$ cat src/rtl/func_as_pkg.sv
// func_as_pkg: shared width, op encoding and strobe priority encoder for func_as.
package func_as_pkg;
    localparam int WIDTH = 4;
    typedef enum logic [1:0] {OP_PASS, OP_INC, OP_SUB, OP_ADD} op_e;
    function automatic op_e prio_op(input logic add, input logic sub, input logic inc);
        return add ? OP_ADD : sub ? OP_SUB : inc ? OP_INC : OP_PASS;
    endfunction
endpackage

$ cat src/rtl/func_as_alu.sv
// func_as_alu: combinational modulo-16 add/sub/increment/pass on the swapped operands.
module func_as_alu
    import func_as_pkg::*;
(
    input  logic [WIDTH-1:0] x,
    input  logic [WIDTH-1:0] y,
    input  op_e              op,
    output logic [WIDTH-1:0] result
);
    always_comb begin
        result = op == OP_ADD ? x + y :
                 op == OP_SUB ? x - y :
                 op == OP_INC ? x + WIDTH'(1) : x;
    end
endmodule

$ cat src/rtl/func_as.sv
// func_as: registered 4-bit add/sub/inc unit with operand swap and strobe priority.
module func_as
    import func_as_pkg::*;
(
    input  logic             clk,
    input  logic             rst_n,
    input  logic [WIDTH-1:0] a,
    input  logic [WIDTH-1:0] b,
    input  logic             Add,
    input  logic             Sub,
    input  logic             Inc,
    input  logic             Switch,
    output logic [WIDTH-1:0] c
);
    logic [WIDTH-1:0] x, y, c_d, c_q;
    op_e op;
    always_comb begin
        x  = Switch ? a : b;
        y  = Switch ? b : a;
        op = prio_op(Add, Sub, Inc);
    end
    func_as_alu u_alu (.x(x), .y(y), .op(op), .result(c_d));
    always_ff @(posedge clk or negedge rst_n) begin
        if (!rst_n) c_q <= '0;
        else        c_q <= c_d;
    end
    assign c = c_q;
endmodule

$ cat config.mk
export PLATFORM = asap7
export DESIGN_NAME = func_as
export DESIGN_NICKNAME = d
export VERILOG_FILES = /design/src/rtl/func_as_pkg.sv /design/src/rtl/func_as_alu.sv /design/src/rtl/func_as.sv
export SDC_FILE = /design/constraint.sdc
export NUM_CORES = 1
export LEC_CHECK = 0
export ABC_AREA = 1
export BUFFER_PORTS_ARGS = -buffer_cell BUFx2_ASAP7_75t_R
export CORE_MARGIN = 1.5
export CORE_UTILIZATION = 53
export CORNER = WC
export DETAILED_ROUTE_END_ITERATION = 10
export GPL_ROUTABILITY_DRIVEN = 1
export PLACE_DENSITY = 0.79
export REMOVE_ABC_BUFFERS = 1
export SYNTH_ARGS = -nofsm -noshare
export SYNTH_HDL_FRONTEND = slang
export SYNTH_SLANG_ARGS = --single-unit
export TNS_END_PERCENT = 50
$ cat constraint.sdc
# times in ps, capacitances in fF
create_clock -name clk -period 370 [get_ports clk]
set_input_delay 18.5 -clock clk [delete_from_list [all_inputs] [get_ports clk]]
set_output_delay 18.5 -clock clk [all_outputs]
set_load 1 [all_outputs]
==> results of run 1 <==
==> metal layers <==
metal / part of all wire / global-route usage / vias to the layer above / wire length, um
M7: 0 / 0 / - / 0
M6: 0 / 0 / 0 / 0
M5: 0.043 / 0.0172 / 0 / 7
M4: 0.091 / 0.0241 / 12 / 15
M3: 0.55 / 0.0963 / 27 / 90
M2: 0.31 / 0.0715 / 389 / 51
M1: - / - / 309 / -
==> kinds of logic after synthesis <==
kind of cell / Yosys count / synth area share
fa+ha+maj: 2 / 0.0409
other cells: 1 / 0.00439
xor+xnor: 5 / 0.0804
flops: 4 / 0.152
buf+inv: 22 / 0.133
simple gates: 34 / 0.346
compound gates: 21 / 0.243
==> cells in the final DEF (no fill, tap or decap), drive strengths merged <==
| master | netlist | final |
|---|---|---|
| NOR3 | 1 | 1 |
| AND3 | 1 | 1 |
| TIEHI | 1 | 4 |
| NAND2 | 19 | 19 |
| INV | 20 | 20 |
| OAI21 | 10 | 10 |
| FA | 2 | 2 |
| AOI22 | 1 | 1 |
| OA21 | 1 | 1 |
| AOI21 | 7 | 7 |
| DFFASRHQN | 4 | 4 |
| AO21 | 2 | 2 |
| AND2 | 2 | 2 |
| XOR2 | 3 | 3 |
| BUF | 2 | 23 |
| OR2 | 1 | 1 |
| XNOR2 | 2 | 2 |
| OR3 | 1 | 1 |
| NOR2 | 9 | 9 |
==> layout make-up <==
class / count / area share
clock buffer: 3 / 0.0178
tap: 30 / 0.0710
inverter: 20 / 0.0746
multi-input combinational: 62 / 0.575
timing repair buffer: 20 / 0.124
sequential: 4 / 0.123
tie: 4 / 0.0142
==> worst paths after layout <==
check / end / from / slack [ps]
max: c[3]$_DFF_PN0_ / Switch / 99
min: c[3]$_DFF_PN0_ / rst_n / 6
max in group asynchronous: c[0]$_DFF_PN0_ / rst_n / 348
min in group clk: c[1]$_DFF_PN0_ / Add / 14
==> power by group through the flow <==
stage,Sequential (W),Clock (W),Combinational [W]
after global routing,0.0000112,0.0000108,0.0000289
final,0.0000111,0.0000101,0.0000272
after detailed placement,0.0000113,0,0.0000273
after global placement,0.0000113,0,0.0000267
after floorplan,0.0000112,0,0.0000196
after CTS,0.0000112,0.0000101,0.0000276
==> critical path, cell delays in order <==
cell	delay, ps
BUFx2	39
INVx2	34
NAND2x1	38
NAND2x2	34
NAND2x1	37
OAI21x1	25
NOR2x1	20
OAI21x1	22
NAND2x2	18
==> through the flow <==
step	cell area (um2)	hold slack, ps	setup WS, ps	std cells
6_report	12.3	6.33	99.3	143
5_1_grt	12.3	6.54	87.8	143
4_1_cts	12.3	7.11	98.9	143
3_5_place_dp	12.0	14.8	46.5	138
3_3_place_gp	12.0	14.5	54.4	138
2_1_floorplan	9.70	-9.75	110	90
==> flow_metrics.py, run 1 <==
metrics = {
    "route": {
        "drc_errors": 0,
        "post_drt_wl_per_cell_um": 1.15,
        "first_iter_violations": 9,
        "totalWireLength_um": 164,
        "dr.pass1.iters": 2,
        "viasPerCell": 5.15,
        "ant_nets": 0,
        "num_vias": 737,
    },
    "power_and_ir_drop": {
        "p_sw_w": 0.0000193,
        "p_seq_frac": 0.230,
        "peakVddDrop_mv": 1.29,
        "pwr-share-clk": 0.208,
        "p_int_w": 0.0000290,
        "power_frac_comb": 0.563,
        "p_sw_frac": 0.399,
        "leakage_nw": 106,
        "power.total_w": 0.0000484,
        "powerDensity_nw_per_um2": 3930,
    },
    "global_route": {
        "grt_max_degree": 8,
        "grt_pass1_vias": 757,
        "grt_usage": 0.0431,
        "grt_overflow_total": 0,
        "grt_pass1_wl_um": 287,
    },
    "logic_synthesis": {
        "synthDistinctLibCells": 23,
        "synthCells": 89,
        "yosysWarningCount": 1,
        "async_flop_share": 1.00,
        "synth_top_area_frac": 0.152,
        "synth_most_common_cell": "INVx1",
        "synth.avg_cell_area_um2": 0.112,
        "yosysSeqAreaShare": 0.152,
        "ys_top_cells_by_count": "INVx1 (17), NAND2x1 (12), OAI21x1 (10)",
        "synth_top_cell_by_area": "DFFASRHQNx1",
        "syn-cell-area_um2": 9.97,
        "synth-seq-cells": 4,
        "yosys-top-cells-area": "DFFASRHQNx1 (15%), OAI21x1 (12%), NAND2x1 (11%), NAND2x2 (10%), AOI21x1 (8.2%)",
        "synthFlopType": "DFFASRHQNx1",
    },
    "clock_tree": {
        "ctsRootBufferMaster": "BUFx2",
        "clk_pin_slew_ps": 14,
        "cts_tree": "done",
        "clock_sinks": 4,
        "clockBufferDepth": 2,
        "numCtsBuffers": 3,
        "cts_resized": 0,
        "htreeDepth": 1,
        "ctsHoldBuffers": 2,
        "post-cts-setup-buffers": 0,
    },
    "timing": {
        "slew_headroom": 0.700,
        "fin_tns_setup_ps": 0,
        "max_slew.worst_pin.slew_ps": 95.9,
        "finalHoldViolCount": 0,
        "fmax_mhz": 3690,
        "post-route-period-util": 0.732,
        "slew_violations": 0,
        "fin_crit_ps": 271,
        "finalSetupViolCount": 0,
        "rsz0062_at_grt": "false",
    },
    "die": {
        "rows": 15,
        "die_x_um": 7.34,
        "coreArea_um2": 17.5,
        "die_area_um2": 53.8,
        "start_util": 0.570,
        "die_h_um": 7.34,
        "io_pins": 18,
    },
    "setup_path": {
        "worstSetupPathType": "in -> reg",
        "critPathLaunchType": "input port",
        "cp.arrival_ps": 287,
        "critPathMaxFanout": 6,
        "worstPathRequired_ps": 386,
        "end_kind": "register",
    },
    "cells_and_area": {
        "finalNetCount": 131,
        "diodes": 0,
        "largest_reg_flops": 4,
        "area_growth_pct": 23.5,
        "ff_latch_area_um2": 1.52,
        "drive_gt1_frac": 0.381,
        "final_util": 0.704,
        "fill_cells": 118,
        "multiInputGateArea_um2": 7.09,
    },
    "place": {
        "place.gp.congestion": 0.467,
        "hpwl_um": 161,
        "port_buffers": 17,
    },
    "run_status": {
        "outcome": "completed",
    },
    "run": {
        "maxCapViolCount": 0,
    },
    "worst_hold_path": {
        "hold_class": "in -> async",
    },
}
(Power assumes the default switching activity.)
==> run 2: changes to the inputs <==
--- a/config.mk
+++ b/config.mk
@@ -5,14 +5,14 @@
 export SDC_FILE = /design/constraint.sdc
 export NUM_CORES = 1
 export LEC_CHECK = 0
-export ABC_AREA = 1
+export ABC_AREA = 0
 export BUFFER_PORTS_ARGS = -buffer_cell BUFx2_ASAP7_75t_R
 export CORE_MARGIN = 1.5
 export CORE_UTILIZATION = 53
 export CORNER = WC
 export DETAILED_ROUTE_END_ITERATION = 10
 export GPL_ROUTABILITY_DRIVEN = 1
-export PLACE_DENSITY = 0.79
+export PLACE_DENSITY = 0.8
 export REMOVE_ABC_BUFFERS = 1
 export SYNTH_ARGS = -nofsm -noshare
 export SYNTH_HDL_FRONTEND = slang
==> constraint.sdc (replaced) <==
# times in ps, capacitances in fF
create_clock -name clk -period 260 [get_ports clk]
set_input_delay 13 -clock clk [delete_from_list [all_inputs] [get_ports clk]]
set_output_delay 13 -clock clk [all_outputs]
set_load 1 [all_outputs]
==> run 2 against run 1 <==
Against the previous run: non-clock buffer count up 21; combinational power up 49%; critical path depth shrank 2; critical endpoint unchanged; largest cell class unchanged; largest power group unchanged.
==> flow_metrics.py, run 2 <==
metrics = {
    "setup_path": {
        "critPathLaunchType": "input port",
        "end_kind": "register",
        "worstPathRequired_ps": 300,
        "cp.arrival_ps": 292,
        "timing.critical_path.to": "c[3]$_DFF_PN0_",
        "worstSetupPathType": "in -> reg",
        "critPathMaxFanout": 7,
        "critical_path.startpoint": "a[0]",
    },
    "die": {
        "start_util": 0.566,
        "die_h_um": 7.27,
        "coreArea_um2": 17.1,
        "io_pins": 18,
        "rows": 15,
        "die_area_um2": 52.8,
        "die_x_um": 7.27,
    },
    "logic_synthesis": {
        "yosysSeqAreaShare": 0.157,
        "yosysWarningCount": 1,
        "synthXorXnorAreaFrac": 0.134,
        "yosys-top-cells-area": "DFFASRHQNx1 (16%), XNOR2x2 (8.3%), AND2x2 (6.3%), AO21x1 (6.3%), OA211x2 (4.8%)",
        "synthDistinctLibCells": 32,
        "ys_top_cells_by_count": "INVx1 (10), AND2x2 (7), AO21x1 (7)",
        "synth-adder-area-share": 0.0831,
        "synth-compound-area-share": 0.246,
        "synth.avg_cell_area_um2": 0.116,
        "async_flop_share": 1.00,
        "synthCells": 83,
        "synth_top_area_frac": 0.157,
        "synth-seq-cells": 4,
        "yosys.area_share.simple": 0.257,
        "synth_top_cell_by_area": "DFFASRHQNx1",
        "synth_comb_area_leader": "simple AND/OR/NAND/NOR gates",
        "syn-cell-area_um2": 9.65,
        "synth_most_common_cell": "INVx1",
        "synthFlopType": "DFFASRHQNx1",
    },
    "route": {
        "viasPerCell": 5.63,
        "ant_nets": 0,
        "first_iter_violations": 33,
        "post_drt_wl_per_cell_um": 1.38,
        "dr.pass1.iters": 2,
        "totalWireLength_um": 216,
        "num_vias": 879,
        "drc_errors": 0,
    },
    "clock_tree": {
        "post-cts-setup-buffers": 0,
        "clockBufferDepth": 2,
        "ctsRootBufferMaster": "BUFx2",
        "cts_tree": "done",
        "clock_sinks": 4,
        "clk_pin_slew_ps": 15,
        "htreeDepth": 1,
        "numCtsBuffers": 3,
    },
    "cells_and_area": {
        "fill_cells": 100,
        "stdcell_area_um2": 13.5,
        "final_util": 0.791,
        "final_cell_mix": "BUFx2 (38), INVx1 (10), AND2x2 (7), AO21x1 (7), BUFx3 (6)",
        "final_common_cell": "BUFx2",
        "finalNetCount": 144,
        "area_growth_pct": 39.9,
        "diodes": 0,
        "drive_gt1_frac": 0.611,
        "fin_cells": 156,
        "largest_reg_flops": 4,
    },
    "run_status": {
        "outcome": "completed",
    },
    "place": {
        "place.gp.congestion": 0.506,
        "pre_cts_ws_ps": -57.2,
        "dp.cells": 151,
        "port_buffers": 17,
        "dpl_cell_area_um2": 13.1,
        "hpwl_um": 197,
    },
    "power_and_ir_drop": {
        "leakage_nw": 134,
        "peakVddDrop_mv": 1.93,
        "powerDensity_nw_per_um2": 5220,
    },
    "timing": {
        "slew_headroom": 0.776,
        "max_slew.worst_pin.slew_ps": 71.6,
        "finalHoldViolCount": 0,
        "slew_violations": 0,
        "finalSetupViolCount": 0,
        "hold_ws_ps": 0.756,
        "post-route-period-util": 0.971,
        "rsz0062_at_grt": "false",
        "fin_crit_ps": 253,
        "setup_ws_ps": 7.46,
        "fmax_mhz": 3960,
    },
    "global_route": {
        "grt_pass1_wl_um": 357,
        "grt_pass1_vias": 896,
        "grt_overflow_total": 0,
        "grt_max_degree": 9,
        "grt_usage": 0.0525,
    },
    "run": {
        "maxCapViolCount": 0,
    },
    "worst_hold_path": {
        "hold_class": "in -> async",
    },
}
[run 2: cell types whose count changed in the layout (fill, tap and decap cells not counted), moves of 7 or more]
cell / before / now
NOR2x1: 9 / 2
OAI21x1: 10 / 1
NAND2x2: 7 / 0
INVx1: 17 / 10
BUFx2: 22 / 38
NAND2x1: 12 / 4
[run 2: worst min-delay path by stage]
stage          startpoint             end  slack, ps  depth (start not counted)
6_report            rst_n  c[2]$_DFF_PN0_        0.8                          3
5_1_grt             rst_n  c[3]$_DFF_PN0_          4                          3
4_1_cts             rst_n  c[2]$_DFF_PN0_          2                          3
3_5_place_dp        rst_n  c[2]$_DFF_PN0_          9                          1
3_3_place_gp        rst_n  c[1]$_DFF_PN0_          9                          1
2_1_floorplan       rst_n  c[0]$_DFF_PN0_        -15                          0
[run 2: where the power goes]
part	switching [W]	internal [W]	total, W
combinational	0.0000173	0.0000231	0.0000406
clock	0.00000548	0.00000902	0.0000145
sequential	0.000000595	0.0000148	0.0000154
[run 2: cell families (layout without fill, tap and decap cells)]
group / Yosys count / in the layout
other: 1 / 4
DFF: 4 / 4
buffers and inverters: 18 / 58
adders and majority gates: 5 / 5
xor gates and xnor gates: 8 / 8
and+or+nand+nor: 26 / 26
AOI/OAI and AO/OA: 21 / 21
[run 2: critical path, stage by stage]
cell     delay (ps)
BUFx3            30
NAND2x1          24
FAx1             35
FAx1             44
XNOR2x2          63
AO22x1           39
OR3x1            44
[run 2: timing repair]
| item | 4_1_cts | 5_1_grt |
|---|---|---|
| hold endpoints to repair | 4 | 0 |
| setup endpoints to repair | 1 | 2 |
| gates resized for setup | 2 | 2 |
| hold buffers | 2 | 0 |
| pin swaps | 4 | 3 |
[run 2: metrics by stage]
step / TNS (ps) / power [W]
floorplan: -5.94 / 0.0000399
global placement: -130 / 0.0000546
detailed placement: -143 / 0.0000555
CTS: 0 / 0.0000702
global route: 0 / 0.0000726
finish: 0 / 0.0000705
[run 2: final cells by class]
class / instances / area [um2] / area share
Clock buffer: 3 / 0.219 / 0.0162
Inverter: 14 / 0.671 / 0.0497
Multi-Input combinational cell: 60 / 6.97 / 0.516
Sequential cell: 4 / 1.52 / 0.112
Tap cell: 30 / 0.875 / 0.0648
Tie cell: 4 / 0.175 / 0.0130
Timing Repair Buffer: 41 / 3.08 / 0.228
[run 2: metal layers]
| metal | track usage | wire (um) | vias up |
|---|---|---|---|
| M1 | - | - | 359 |
| M2 | 0.0838 | 66 | 464 |
| M3 | 0.134 | 125 | 46 |
| M4 | 0.0187 | 17 | 10 |
| M5 | 0.0140 | 7 | 0 |
| M6 | 0 | 0 | 0 |
| M7 | 0 | 0 | - |
==> run 3: changes to the inputs <==
--- a/config.mk
+++ b/config.mk
@@ -5,14 +5,14 @@
 export SDC_FILE = /design/constraint.sdc
 export NUM_CORES = 1
 export LEC_CHECK = 0
-export ABC_AREA = 0
+export ABC_AREA = 1
 export BUFFER_PORTS_ARGS = -buffer_cell BUFx2_ASAP7_75t_R
-export CORE_MARGIN = 1.5
+export CORE_MARGIN = 1
 export CORE_UTILIZATION = 53
 export CORNER = WC
 export DETAILED_ROUTE_END_ITERATION = 10
 export GPL_ROUTABILITY_DRIVEN = 1
-export PLACE_DENSITY = 0.8
+export PLACE_DENSITY = 0.79
 export REMOVE_ABC_BUFFERS = 1
 export SYNTH_ARGS = -nofsm -noshare
 export SYNTH_HDL_FRONTEND = slang
==> run 3 against run 2 <==
Against the previous run: non-clock buffer count grew 1; critical endpoint unchanged; setup slack better by 9.1 ps; cell area rose by 5.4%; hold slack lost 1.0 ps; die area fell by 24%; via count fell by 8.5%; flip-flop and latch count unchanged; global-route usage is 1.1 points higher; maximum frequency is 3.7% higher; combinational power up 13%; clock power is essentially flat; the flow now finishes with violations (hold timing); highest routed layer unchanged; total power rose by 8.3%.
==> flow_metrics.py, run 3 (same netlist as run 1, synthesis figures left out) <==
metrics = {
    "run_status": {
        "outcome": "finished with violations",
        "violations": "hold timing",
    },
    "cells_and_area": {
        "fin_cells": 165,
        "area_growth_pct": 42.7,
        "largest_reg_flops": 4,
        "final_cell_mix": "BUFx2 (35), INVx1 (17), NAND2x1 (12), OAI21x1 (10), NOR2x1 (9)",
        "drive_gt1_frac": 0.481,
        "final_common_cell": "BUFx2",
        "fill_cells": 92,
        "finalNetCount": 153,
        "diodes": 0,
        "stdcell_area_um2": 14.2,
    },
    "die": {
        "die_area_um2": 40.2,
        "die_h_um": 6.34,
        "die_x_um": 6.34,
        "io_pins": 18,
        "rows": 15,
        "coreArea_um2": 17.3,
        "start_util": 0.577,
    },
    "clock_tree": {
        "numCtsBuffers": 3,
        "clk_pin_slew_ps": 16,
        "htreeDepth": 1,
        "cts_tree": "done",
        "clock_sinks": 4,
        "clockBufferDepth": 2,
        "ctsRootBufferMaster": "BUFx2",
        "cts_resized": 0,
    },
    "route": {
        "ant_nets": 0,
        "viasPerCell": 4.87,
        "drc_errors": 0,
        "num_vias": 804,
        "dr_wl_m3_um": 101,
        "totalWireLength_um": 181,
        "first_iter_violations": 16,
        "post_drt_wl_per_cell_um": 1.10,
        "dr.pass1.iters": 2,
        "m2_length_um": 56,
        "m4_length_um": 15,
    },
    "power_and_ir_drop": {
        "leakage_nw": 136,
        "peakVddDrop_mv": 1.96,
        "power.total_w": 0.0000763,
        "powerDensity_nw_per_um2": 5370,
    },
    "timing": {
        "fin_crit_ps": 243,
        "post-route-period-util": 0.936,
        "rsz0062_at_grt": "false",
        "slew_headroom": 0.713,
        "hold_ws_ps": -0.285,
        "max_slew.worst_pin.slew_ps": 91.8,
        "setup_ws_ps": 16.6,
        "finalSetupViolCount": 0,
        "slew_violations": 0,
        "fmax_mhz": 4110,
        "finalHoldViolCount": 2,
    },
    "run": {
        "maxCapViolCount": 0,
    },
    "setup_path": {
        "critPathMaxFanout": 7,
        "worstSetupPathType": "in -> reg",
        "worstPathRequired_ps": 278,
        "critPathLaunchType": "input port",
        "cp.arrival_ps": 262,
        "end_kind": "register",
    },
    "global_route": {
        "grt_max_degree": 8,
        "grt_overflow_total": 0,
        "grt_pass1_vias": 855,
        "grt_pass1_wl_um": 331,
        "grt_usage": 0.0636,
    },
    "place": {
        "place.gp.congestion": 0.476,
        "dp.cells": 160,
        "dpl_cell_area_um2": 13.9,
        "hpwl_um": 168,
        "pre_cts_ws_ps": -37.0,
        "port_buffers": 17,
    },
    "worst_hold_path": {
        "hold_class": "in -> async",
    },
}
run 3: changes by cell type in the layout (fill, tap and decap cells not counted), moves of 4 or more:
cell,delta
AO21x1,-6
NAND2x1,+8
OAI21x1,+9
BUFx6f,+4
AND2x2,-5
INVx1,+7
NOR2x1,+7
NAND2x2,+7
OA211x2,-4
AOI21x1,+6
run 3: area by class of cell:
type | instances | area, um2 | share of cell area
tap | 30 | 0.875 | 0.0615
inverter | 20 | 0.919 | 0.0645
multi-input combinational | 62 | 7.09 | 0.498
clock buffer | 3 | 0.219 | 0.0154
tie | 4 | 0.175 | 0.0123
sequential | 4 | 1.52 | 0.107
timing repair buffer | 42 | 3.44 | 0.242
run 3: how the worst max path moves through the flow:
stage / from / to / slack [ps] / depth (start not counted)
finish: Switch / c[3]$_DFF_PN0_ / 17 / 8
floorplan: a[0] / c[2]$_DFF_PN0_ / 6 / 6
global route: a[0] / c[2]$_DFF_PN0_ / 4 / 7
global placement: a[0] / c[3]$_DFF_PN0_ / -32 / 8
detailed placement: Switch / c[3]$_DFF_PN0_ / -37 / 9
CTS: a[0] / c[2]$_DFF_PN0_ / 16 / 7
run 3: report_power, final:
part	internal (W)	switching, W	total, W
clock	0.00000903	0.00000577	0.0000148
combinational	0.0000224	0.0000232	0.0000457
sequential	0.0000152	0.000000617	0.0000158
run 3: stage by stage:
| step | util | setup TNS [ps] |
|---|---|---|
| floorplan | - | 0 |
| global placement | 0.803 | -98.0 |
| detailed placement | 0.803 | -111 |
| CTS | 0.824 | 0 |
| global route | 0.824 | 0 |
| finish | 0.824 | 0 |
run 3: what timing repair did:
action	4_1_cts	5_1_grt
hold endpoints to repair	4	0
setup buffers	0	0
hold buffers	2	0
run 3: layer usage:
metal,global-route usage,share of wire
M2,0.112,0.31
M3,0.145,0.56
M4,0.0268,0.083
M5,0.0232,0.044
M6,0,0
M7,0,0
run 3: critical path, cell delays in order:
cell     delay (ps)
BUFx2            30
BUFx6f           35
NOR2x1           18
AO21x2           47
OR2x2            47
OAI21x1          25
AOI21x1          25
NAND2x2          20
